===== src/rtl/fifo_top.sv =====
// Single-clock FIFO with first-word-fall-through read data.
// Wrap-bit pointers give unambiguous full/empty without an occupancy counter.
module fifo_top #(
  parameter int DATA_WIDTH = 8,
  parameter int FIFO_DEPTH = 8,
  parameter int P_SIZE     = $clog2(FIFO_DEPTH) + 1
) (
  input  logic                  CLK,
  input  logic                  RST,
  input  logic                  W_INC,
  input  logic [DATA_WIDTH-1:0] WR_DATA,
  input  logic                  R_INC,
  output logic [DATA_WIDTH-1:0] RD_DATA,
  output logic                  FULL,
  output logic                  EMPTY
);

  localparam int A_W = P_SIZE - 1;

  logic [DATA_WIDTH-1:0] mem_q [FIFO_DEPTH];
  logic [P_SIZE-1:0]     wptr_q, wptr_d;
  logic [P_SIZE-1:0]     rptr_q, rptr_d;
  logic                  wr_en, rd_en;

  assign wr_en = W_INC & ~FULL;
  assign rd_en = R_INC & ~EMPTY;

  always_comb begin
    wptr_d = wptr_q;
    rptr_d = rptr_q;
    if (wr_en) wptr_d = wptr_q + P_SIZE'(1);
    if (rd_en) rptr_d = rptr_q + P_SIZE'(1);
  end

  always_ff @(posedge CLK) begin
    if (!RST) begin
      wptr_q <= '0;
      rptr_q <= '0;
    end else begin
      wptr_q <= wptr_d;
      rptr_q <= rptr_d;
    end
  end

  // Storage is deliberately left unreset; the write is still blocked on a reset edge.
  always_ff @(posedge CLK) begin
    if (RST && wr_en) mem_q[wptr_q[A_W-1:0]] <= WR_DATA;
  end

  assign RD_DATA = mem_q[rptr_q[A_W-1:0]];
  assign EMPTY   = (wptr_q == rptr_q);
  assign FULL    = (wptr_q[P_SIZE-1] != rptr_q[P_SIZE-1]) &&
                   (wptr_q[A_W-1:0] == rptr_q[A_W-1:0]);

endmodule


===== config.mk =====
export PLATFORM = asap7
export DESIGN_NAME = fifo_top
export DESIGN_NICKNAME = d
export VERILOG_FILES = /design/src/rtl/fifo_top.sv
export SDC_FILE = /design/constraint.sdc
export NUM_CORES = 1
export LEC_CHECK = 0
export ABC_AREA = 1
export BUFFER_PORTS_ARGS = -buffer_cell BUFx2_ASAP7_75t_R
export CORE_MARGIN = 2.5
export CORE_UTILIZATION = 40
export CORNER = TC
export CTS_BUF_LIST = BUFx16f_ASAP7_75t_R
export CTS_CLUSTER_SIZE = 20
export DETAILED_ROUTE_END_ITERATION = 16
export GPL_ROUTABILITY_DRIVEN = 0
export GPL_TIMING_DRIVEN = 0
export PLACE_DENSITY = 0.58
export SYNTH_ARGS = -nofsm -noshare
export SYNTH_HDL_FRONTEND = slang
export SYNTH_SLANG_ARGS = --single-unit

===== constraint.sdc =====
# times in ps, capacitances in fF
create_clock -name CLK -period 320 [get_ports CLK]
set_clock_uncertainty 15 [all_clocks]
set_input_delay 80 -clock CLK [delete_from_list [all_inputs] [get_ports CLK]]
set_output_delay 80 -clock CLK [all_outputs]
set_load 1 [all_outputs]

=== Word level (Yosys, flattened, before mapping) ===
Memory sizes are Yosys's and may differ from the RTL's. A register that Yosys moved wholly into a read port is not among the register bits.
Index checks and enable logic that the tools add are counted.

* RAM bits: 64
* Bits in latches: 0
* Output and inout bits: 10
* Logic and storage cells: 18
* Input port bits: 12
* ROM bits: 0
* Memories: 1
* Bits in registers: 8

{| class="wikitable"
|+ Memory list
! memory !! depth !! bits a word !! read ports !! clocked after memory_dff !! write ports !! RTL line !! text
|-
| mem_q || 8 || 8 || 1 || 1 || 1 || 20 || <nowiki>logic [DATA_WIDTH-1:0] mem_q [FIFO_DEPTH];</nowiki>
|}

* Bitwise operators: 4
* Shifts and indexed selects: 0
* $add $sub $neg: 2
* Equality and inequality tests: 3
* $mul: 0
* $lt $le $gt $ge: 0
* Mux-type cells: 4
* Reductions and logical operators: 2
* Div/mod/pow operators: 0

{| class="wikitable"
|+ Operators by type and width
! operator !! count
|-
| 4-bit by 1-bit adder with 4-bit output, second input constant || 2
|-
| 3-bit two-way mux || 2
|-
| 4-bit == test || 1
|-
| 3-bit == test || 1
|-
| 1-bit bitwise AND || 2
|-
| 1-bit logical AND || 2
|-
| 1-bit two-way mux || 2
|-
| 1-bit NOT || 2
|-
| 1-bit inequality test || 1
|}

=== Longest topological paths before layout ===
Gate-level depths: netlist of run 1.

* Word-level depth: 7
* Mapped depth: 9

=== Least setup slack after synthesis of run 1 ===
OpenSTA, ideal clock, no wires.

* Kind: input -> register
* Start point: input port RST
* End point: memory mem_q[6][0]
* Arrival time: 272.1 ps
* Path slack: 12.1 ps
* Buffers on the path: 1
* Stages on the path: 6
* Cell sequence: BUFx3 INVx2 NOR2x1 INVx1 OAI21x1 NAND2x1

* Word-level cells in the longest chain between the ends: 3

{| class="wikitable"
|+ RTL lines
! item !! RTL line !! text
|-
| start, declared || 9 || <nowiki>input logic RST,</nowiki>
|-
| 1-bit logical AND || 47 || <nowiki>if (RST && wr_en) mem_q[wptr_q[A_W-1:0]] <= WR_DATA;</nowiki>
|-
| 1-bit two-way mux || 47 ||
|-
| 1-bit two-way mux (implied by the code) || 47 ||
|-
| end, declared || 20 ||
|}

No other way between the ends.

==> results of run 1 <==
power groups by stage:
stage / logic [mW] / registers [mW] / clock network, mW
global route: 0.316 / 0.375 / 0.319
finish: 0.301 / 0.373 / 0.308
CTS: 0.301 / 0.373 / 0.310
floorplan: 0.230 / 0.376 / 0
global placement: 0.269 / 0.380 / 0
detailed placement: 0.272 / 0.380 / 0
per-layer routing:
metal  share of wire [%]  vias to the layer above  wire length [um]  track usage [%]
M1                     -                     1780                 -                -
M2                    44                     2525               659             13.0
M3                    49                      121               722             11.0
M4                   4.9                       23                73             1.97
M5                   2.2                        0                33             1.09
M6                     0                        0                 0                0
M7                     0                        -                 0                0
state kept, by name, indices dropped and copies added (netlist names), named ones only:
register and flops:
mem_q 64, rptr_q 4, wptr_q 4
logic make-up (layout without fill, tap and decap cells):
family,count (synthesis),count (layout)
and+or+nand+nor,174,174
buffers and inverters,122,166
DFF,75,75
AOI/OAI and AO/OA,154,154
xor gates and xnor gates,8,8
worst paths after layout:
path / from / to / slack [ps] / cells after the start
max: register / RD_DATA[1] / -40 / 7
min reg2reg: mem_q[3][3] / mem_q[3][3] / 48 / 3
max reg2reg: rptr_q[3] / mem_q[7][3] / 12 / 7
min: RST / wptr_q[1] / 46 / 3
critical path: stages, from the launching register on:
cell	delay, ps
DFFHQNx1	58
BUFx3	32
BUFx6f	22
AO21x1	20
AO21x1	23
AO21x1	27
NAND2x1	14
BUFx3	18
per-stage QoR:
step | setup TNS [ps] | power [mW]
6_report | -304 | 0.982
4_1_cts | -306 | 0.984
3_3_place_gp | -504 | 0.649
3_5_place_dp | -550 | 0.652
2_1_floorplan | 0 | 0.606
5_1_grt | -371 | 1.01
cell usage in the layout, fill, tap and decap left out, types with 4 or more instances in the layout:
cell type / n
NOR2x2: 4
NOR2x1: 16
INVx2: 5
INVx1: 79
XOR2x2: 4
NAND3x1: 65
OAI21x1: 67
DFFHQNx1: 75
BUFx6f: 23
NAND2x1: 69
AOI21x1: 5
BUFx2: 14
AO21x1: 81
BUFx3: 28
NAND2x2: 12
BUFx16f: 13
layout make-up:
class	instances	area share (%)
buffer	39	7.48
sequential	75	28.0
clock inverter	3	0.187
clock buffer	9	3.70
inverter	82	4.73
tap	94	3.52
timing repair buffer	33	3.81
multi-input combinational	336	48.5
what timing repair did:
item,4_1_cts,5_1_grt
setup buffers,13,6
endpoints found under the setup margin,32,37
resized for setup,37,3
cloned,2,0
pin swaps,10,7
hold buffers,0,0
==> summary.md, run 1 <==
| Metric | Value |
|---|---|
| Total area of sequential cells | `21.9 sq um` |
| Sw Ratio | `30.1%` |
| CTS tree | `done` |
| Post-Syn Instances | `533` |
| Worst slew pin tran | `125 ps` |
| Adder-Cell Fraction of Synth Area | `0%` |
| CP Class | `register to output port` |
| Input/output buffers | `12` |
| Hold WC Path Type | `input port to register` |
| Initial DRC Count | `53` |
| PnR worst setup slack | `-39.9 ps` |
| Post-synthesis simple-gate area fraction | `30.5%` |
| Final hold slack | `46.2 ps` |
| Number of max-cap violations | `0` |
| Req. time, crit path | `225 ps` |
| Max transition margin | `60.9%` |
| Outcome | `finished, violations left` |
| DRC errors left | `0` |
| Synth warn | `1` |
| P per Cell Area | `12,600 nW/um^2` |
| Final std cells w/o fill | `671` |
| Avg Cell Area, Syn | `0.129 sq um` |
| Worst VDD drop | `0.00405 V` |
| Crit end category | `output port` |
| First-pass GRT wire length | `2260 um` |
| Syn_nets | `545` |
| Initial Util | `41.5%` |
| Tcrit/Tclk final | `112%` |
| Final Max Slew Viols | `0` |
| Switching power | `0.296 mW` |
| Placed Cells | `639` |
| Yosys reg bits | `75` |
| Clk sinks | `75` |
| Drt total wl | `1490 um` |
| ANT cells | `0` |
| Synth Cell Area | `68.6 sq um` |
| DR vias | `4,449` |
| Core area | `165 sq um` |
| Vias in the first global route | `4,173` |
| Final Util | `47.2%` |
| Post-synthesis xor/xnor area fraction | `1.93%` |
| Post-synth cell types | `26` |
| Layout Nets | `588` |
| HPWL Detailed | `1050 um` |
| Min cycle time layout | `360 ps` |
| GRT Util Overall | `5.59%` |
| DP Area | `72.2 sq um` |
| Post-synthesis to final-layout area growth | `13.7%` |
| CTS clk-pin slew, worst paths | `10 ps` |
| Post-synth top area share | `31.9%` |
| Die width | `18.1 um` |
| Hold Fails Final Rpt | `0` |
| Synth area leader | `DFFHQNx1` |
| Share of cells above drive strength 1 | `19.6%` |
| Largest cells by area after synthesis | `DFFHQNx1 32%, NAND3x1 15%, OAI21x1 11%` |
| Htree depth | `3` |
| Via density | `6.63` |
| Clock power frac | `31.4%` |
| Die Y | `18.1 um` |
| RSZ-0062 raised after global routing | `yes` |
| Total Die Area | `327 sq um` |
| WP data arrival | `265 ps` |
| Fillers | `890` |
| Compound-Gate Fraction of Synth Area | `22.7%` |
| Pleak | `71.8 nW` |
| DR WL/cell | `2.22 um` |
| CTS root buf | `BUFx16f` |
| Seq pwr share | `38.0%` |
| Main flop type after synthesis | `DFFHQNx1` |
| Clock Path Buffers | `2` |
| Dpl ws | `-31.2 ps` |
| Largest family of logic cells by synthesized area | `simple AND/OR/NAND/NOR gates` |
| Asr flop ratio synth | `0%` |
| CTS Buf Count | `9` |
| Initial DRT Pass Iterations | `4` |
| Worst-Skew Late Latency | `48 ps` |
| Largest net degree at the start of global routing | `11` |
| Failing checks | `negative setup slack` |
| FMAX | `2780 MHz` |
| Final setup viols | `8` |
| Area of the multi-input gates | `37.8 sq um` |
| Worst Path Max Fanout | `5` |
| P_int | `0.686 mW` |
| Register area share after synthesis | `31.9%` |
| Commonest cells post-synth | `81 x AO21x1, 80 x INVx1, 75 x DFFHQNx1` |
| CP Launch Type | `register` |
| # IOs | `22` |
| Share of total power in combinational logic | `30.7%` |
| Most common cell in the synthesized netlist | `AO21x1` |
| Std-Cell Rows | `47` |
| Total grt overflow | `0` |
| Routed Antenna Nets | `0` |
| Fin area | `78.0 sq um` |
Power figures use the tool's default switching activity.
==> inputs of run 2 (changes only) <==
--- a/config.mk
+++ b/config.mk
@@ -16,6 +16,7 @@
 export GPL_ROUTABILITY_DRIVEN = 0
 export GPL_TIMING_DRIVEN = 0
 export PLACE_DENSITY = 0.58
+export REMOVE_ABC_BUFFERS = 1
 export SYNTH_ARGS = -nofsm -noshare
 export SYNTH_HDL_FRONTEND = slang
 export SYNTH_SLANG_ARGS = --single-unit
==> summary.md, run 2 (same netlist as run 1, synthesis figures left out) <==
| Metric | Value |
|---|---|
| Core area | `165 sq um` |
| Final setup viols | `8` |
| Worst VDD drop | `0.00466 V` |
| Most common cell after layout, fill and taps aside | `AO21x1` |
| Pleak | `68.6 nW` |
| Drt total wl | `1530 um` |
| DR vias | `4,425` |
| Via density | `6.71` |
| Std-Cell Rows | `47` |
| Vias in the first global route | `4,184` |
| First-pass GRT wire length | `2330 um` |
| FF-to-FF Start | `wptr_q[1]` |
| Worst Path Max Fanout | `6` |
| Dpl ws | `-246 ps` |
| Input/output buffers | `21` |
| Crit end category | `output port` |
| Initial DRC Count | `35` |
| FMAX | `2710 MHz` |
| Total grt overflow | `0` |
| Die Y | `18.1 um` |
| Clock power frac | `33.2%` |
| Share of cells above drive strength 1 | `20.4%` |
| Setup TNS Final | `-369 ps` |
| Grt peak-use layer | `M2` |
| RSZ-0062 raised after global routing | `yes` |
| R2R Path End | `mem_q[0][3]` |
| Htree depth | `3` |
| CP Launch Type | `register` |
| Layout Nets | `574` |
| P_int | `0.706 mW` |
| Total Die Area | `327 sq um` |
| CP Class | `register to output port` |
| CTS clk-pin slew, worst paths | `10 ps` |
| Seq pwr share | `37.2%` |
| P per Cell Area | `13,200 nW/um^2` |
| Req. time, crit path | `225 ps` |
| Hold WC Path Type | `register to register` |
| M2 wire length | `625 um` |
| Worst-case reg-to-reg path depth | `5` |
| Largest register FFs | `64` |
| Outcome | `finished, violations left` |
| Crit path to | `RD_DATA[0]` |
| Post-synthesis to final-layout area growth | `11.7%` |
| Initial Util | `41.5%` |
| CTS root buf | `BUFx16f` |
| Routed Antenna Nets | `0` |
| Failing checks | `negative setup slack` |
| M4 Resource Use GR | `1.82%` |
| Share of total power in combinational logic | `29.6%` |
| Clk sinks | `75` |
| Max transition margin | `56.3%` |
| GRT Util Overall | `5.81%` |
| Most frequent cells in the layout | `81 x AO21x1, 74 x INVx1, 70 x DFFHQNx1, 69 x NAND2x1, 67 x OAI21x1` |
| HPWL Detailed | `892 um` |
| CTS Buf Count | `9` |
| M3 usage | `11.6%` |
| Min cycle time layout | `370 ps` |
| WP data arrival | `275 ps` |
| Switching power | `0.303 mW` |
| Number of max-cap violations | `0` |
| M3 routed WL | `755 um` |
| Hold Fails Final Rpt | `0` |
| DR WL/cell | `2.32 um` |
| M4 wire length | `116 um` |
| DRC errors left | `0` |
| Largest net degree at the start of global routing | `33` |
| Die width | `18.1 um` |
| Tcrit/Tclk final | `116%` |
| M2 GRT Util | `13.5%` |
| Worst-Skew Late Latency | `48 ps` |
| # IOs | `22` |
| Clock Path Buffers | `2` |
| PnR worst setup slack | `-49.6 ps` |
| Initial DRT Pass Iterations | `3` |
| Worst slew pin tran | `140 ps` |
| ANT cells | `0` |
| Cts hold-fix bufs | `0` |
| Reg2Reg Setup Slack | `12 ps` |
| CTS tree | `done` |
| Sw Ratio | `30.0%` |
| Final Max Slew Viols | `0` |
[run 2: changes by cell type in the layout (fill, tap and decap cells not counted), sizes merged]
cell  change
BUF      -14
INV       +2
[run 2: timing repair]
item,in CTS,in global routing
resized for setup,36,13
setup buffers,30,5
setup endpoints to repair,77,46
pin swaps,14,12
gates cloned,2,1
[run 2: worst max-delay path: stages, from the launching register on]
cell,delay (ps)
DFFHQNx3,78
BUFx12f,28
BUFx12f,21
AO21x1,20
AO21x1,22
AO21x1,21
NAND2x1,14
BUFx3,18
[run 2: routing by layer]
metal  part of all wire, %  vias to the layer above
M6                       0                        0
M1                       -                     1755
M5                     2.0                        2
M2                      41                     2447
M7                       0                        -
M4                     7.6                       22
M3                      49                      199
[run 2: layout make-up]
type	instances	area (sq um)
flip-flops and latches	75	22.0
clock buffers	10	3.21
well taps	94	2.74
fillers	854	88.5
multi-input cells	336	38.1
clock inverters	4	0.219
inverters	82	3.91
repair inverters	1	0.0875
repair buffers	57	6.42
[run 2: worst min-delay path by stage]
stage / start / endpoint / cells after the start
after detailed placement: mem_q[3][7] / mem_q[3][7] / 3
after global routing: mem_q[2][3] / mem_q[2][3] / 3
final: mem_q[7][3] / mem_q[7][3] / 3
after floorplan: mem_q[3][0] / mem_q[3][0] / 3
after global placement: mem_q[7][4] / mem_q[7][4] / 3
after CTS: mem_q[7][1] / mem_q[7][1] / 3
[run 2: power groups by stage]
stage                     combinational [mW]  clock [mW]  sequential, mW
after floorplan                        0.196           0           0.384
after global placement                 0.243           0           0.390
after detailed placement               0.245           0           0.390
after CTS                              0.288       0.339           0.375
after global routing                   0.315       0.346           0.377
final                                  0.299       0.335           0.375
[run 2: stage by stage]
step | util (%) | std cells | cell area, sq um | hold slack (ps) | total power [mW]
floorplan | - | 493 | 63.3 | 46.4 | 0.579
CTS | 45.9 | 654 | 75.8 | 48.8 | 1.00
finish | 46.4 | 659 | 76.6 | 48.5 | 1.01
global route | 46.4 | 659 | 76.6 | 50.7 | 1.04
detailed placement | 40.9 | 608 | 67.6 | 48.3 | 0.635
global placement | 40.9 | 608 | 67.6 | 48.4 | 0.632
==> inputs of run 3 (changes only) <==
==> constraint.sdc (replaced) <==
# times in ps, capacitances in fF
create_clock -name CLK -period 350 [get_ports CLK]
set_clock_uncertainty 15 [all_clocks]
set_input_delay 87.5 -clock CLK [delete_from_list [all_inputs] [get_ports CLK]]
set_output_delay 87.5 -clock CLK [all_outputs]
set_load 1 [all_outputs]
==> summary.md, run 3 (same netlist as run 1, synthesis figures left out) <==
| Metric | Value |
|---|---|
| Number of max-cap violations | `0` |
| Final Max Slew Viols | `0` |
| Hold WC Path Type | `register to register` |
| Clk sinks | `75` |
| Die width | `18.1 um` |
| Clock power frac | `33.8%` |
| Hold path depth | `3` |
| Die Y | `18.1 um` |
| Worst-case reg-to-reg path depth | `5` |
| FMAX | `2650 MHz` |
| P per Cell Area | `12,100 nW/um^2` |
| DRC errors left | `0` |
| Final setup viols | `8` |
| CP max-delay cell | `DFFHQNx3` |
| Hold Fails Final Rpt | `0` |
| Largest register FFs | `64` |
| Routed Antenna Nets | `0` |
| Total area of sequential cells | `21.9 sq um` |
| Largest net degree at the start of global routing | `33` |
| Seq pwr share | `38.0%` |
| M4 wire length | `114 um` |
| Drt total wl | `1500 um` |
| Layout Nets | `561` |
| Tcrit/Tclk final | `108%` |
| Vias in the first global route | `4,101` |
| CTS tree | `done` |
| Area of the multi-input gates | `37.9 sq um` |
| Total Die Area | `327 sq um` |
| Clock Path Buffers | `2` |
| Switching power | `0.273 mW` |
| Sw Ratio | `30.1%` |
| Outcome | `finished, violations left` |
| Worst Path Max Fanout | `6` |
| DR WL/cell | `2.32 um` |
| Crit end category | `output port` |
| Htree depth | `3` |
| Cts hold-fix bufs | `0` |
| Share of total power in combinational logic | `28.2%` |
| Min cycle time layout | `377 ps` |
| GRT Util Overall | `5.65%` |
| Fillers | `843` |
| HPWL Detailed | `892 um` |
| P_int | `0.633 mW` |
| Core area | `165 sq um` |
| Pleak | `65.3 nW` |
| Via density | `6.83` |
| CTS Buf Count | `9` |
| CP peak stage delay | `78 ps` |
| Most frequent cells in the layout | `81 x AO21x1, 76 x INVx1, 71 x DFFHQNx1, 69 x NAND2x1, 67 x OAI21x1` |
| Worst-Skew Late Latency | `48 ps` |
| Initial Util | `41.5%` |
| FF-to-FF Start | `wptr_q[2]` |
| Most common cell after layout, fill and taps aside | `AO21x1` |
| Req. time, crit path | `248 ps` |
| M3 routed WL | `736 um` |
| CTS root buf | `BUFx16f` |
| M2 wire length | `615 um` |
| Crit-path cells | `BUFx12f -> BUFx12f -> AO21x1 -> AO21x1 -> AO21x1 -> NAND2x1 -> BUFx3` |
| Max transition margin | `56.4%` |
| # IOs | `22` |
| Worst VDD drop | `0.00425 V` |
| WP data arrival | `274 ps` |
| Dpl ws | `-224 ps` |
| DR vias | `4,410` |
| ANT cells | `0` |
| Std-Cell Rows | `47` |
| Post-synthesis to final-layout area growth | `9.08%` |
| Reg2Reg Setup Slack | `13 ps` |
| CTS clk-pin slew, worst paths | `10 ps` |
| Initial DRC Count | `30` |
| Final hold slack | `48.4 ps` |
| Failing checks | `negative setup slack` |
| RSZ-0062 raised after global routing | `yes` |
| Share of cells above drive strength 1 | `17.8%` |
| Initial DRT Pass Iterations | `3` |
| Worst slew pin tran | `140 ps` |
| Worst path most repeated cell | `AO21x1` |
| Total grt overflow | `0` |
| Worst min-delay path startpoint | `mem_q[7][3]` |
| First-pass GRT wire length | `2270 um` |
| Input/output buffers | `21` |
| PnR worst setup slack | `-26.9 ps` |
| CP Class | `register to output port` |
| CP Launch Type | `register` |
[run 3: worst max-delay path: cells and delay by family, from the launching register on]
family	cells	cell delay [ps]
buffers and inverters	3	67
AO/OA/AOI/OAI	3	63
flip-flops	1	78
AND/OR/NAND/NOR	1	14
[run 3: final timing paths]
kind                       to
hold / removal    mem_q[7][3]
setup / recovery   RD_DATA[0]
hold reg to reg   mem_q[7][3]
setup reg to reg  mem_q[5][5]
[run 3: final cells by class]
cell class                 count  share of cell area, %
clock inverter                 4                  0.292
timing repair inverter         1                  0.117
inverter                      82                   5.14
sequential                    75                   29.3
tap                           94                   3.66
timing repair buffer          44                   6.49
clock buffer                  10                   4.29
multi-input combinational    336                   50.7
[run 3: power groups by stage]
stage	clock network, mW	registers, mW	logic (mW)
after floorplan	0	0.351	0.179
after detailed placement	0	0.357	0.224
after CTS	0.310	0.345	0.252
after global routing	0.316	0.346	0.270
after global placement	0	0.356	0.222
final	0.306	0.344	0.255
[run 3: timing repair]
action / in CTS / in global routing
pin swaps: 5 / 5
setup buffers: 14 / 8
gates cloned: 2 / 1
setup endpoints to repair: 65 / 37
resized for setup: 35 / 6
[run 3: routing by layer]
metal  up-vias  global-route usage [%]  share of wire [%]
M1        1730                       -                  -
M2        2458                    13.0                 41
M3         200                    11.3                 49
M4          20                    1.83                7.6
M5           2                    1.21                2.0
M6           0                       0                  0
M7           -                       0                  0
[run 3: stage by stage]
stage                     cell area (sq um)  instances  util, %  total power [mW]  setup TNS (ps)
final                                  74.8        646     45.3             0.905            -185
after global placement                 67.6        608     40.9             0.578           -5945
after detailed placement               67.6        608     40.9             0.580           -5969
after global routing                   74.8        646     45.3             0.932            -261
after floorplan                        63.3        493        -             0.530           -1472
after CTS                              73.9        638     44.8             0.907            -213
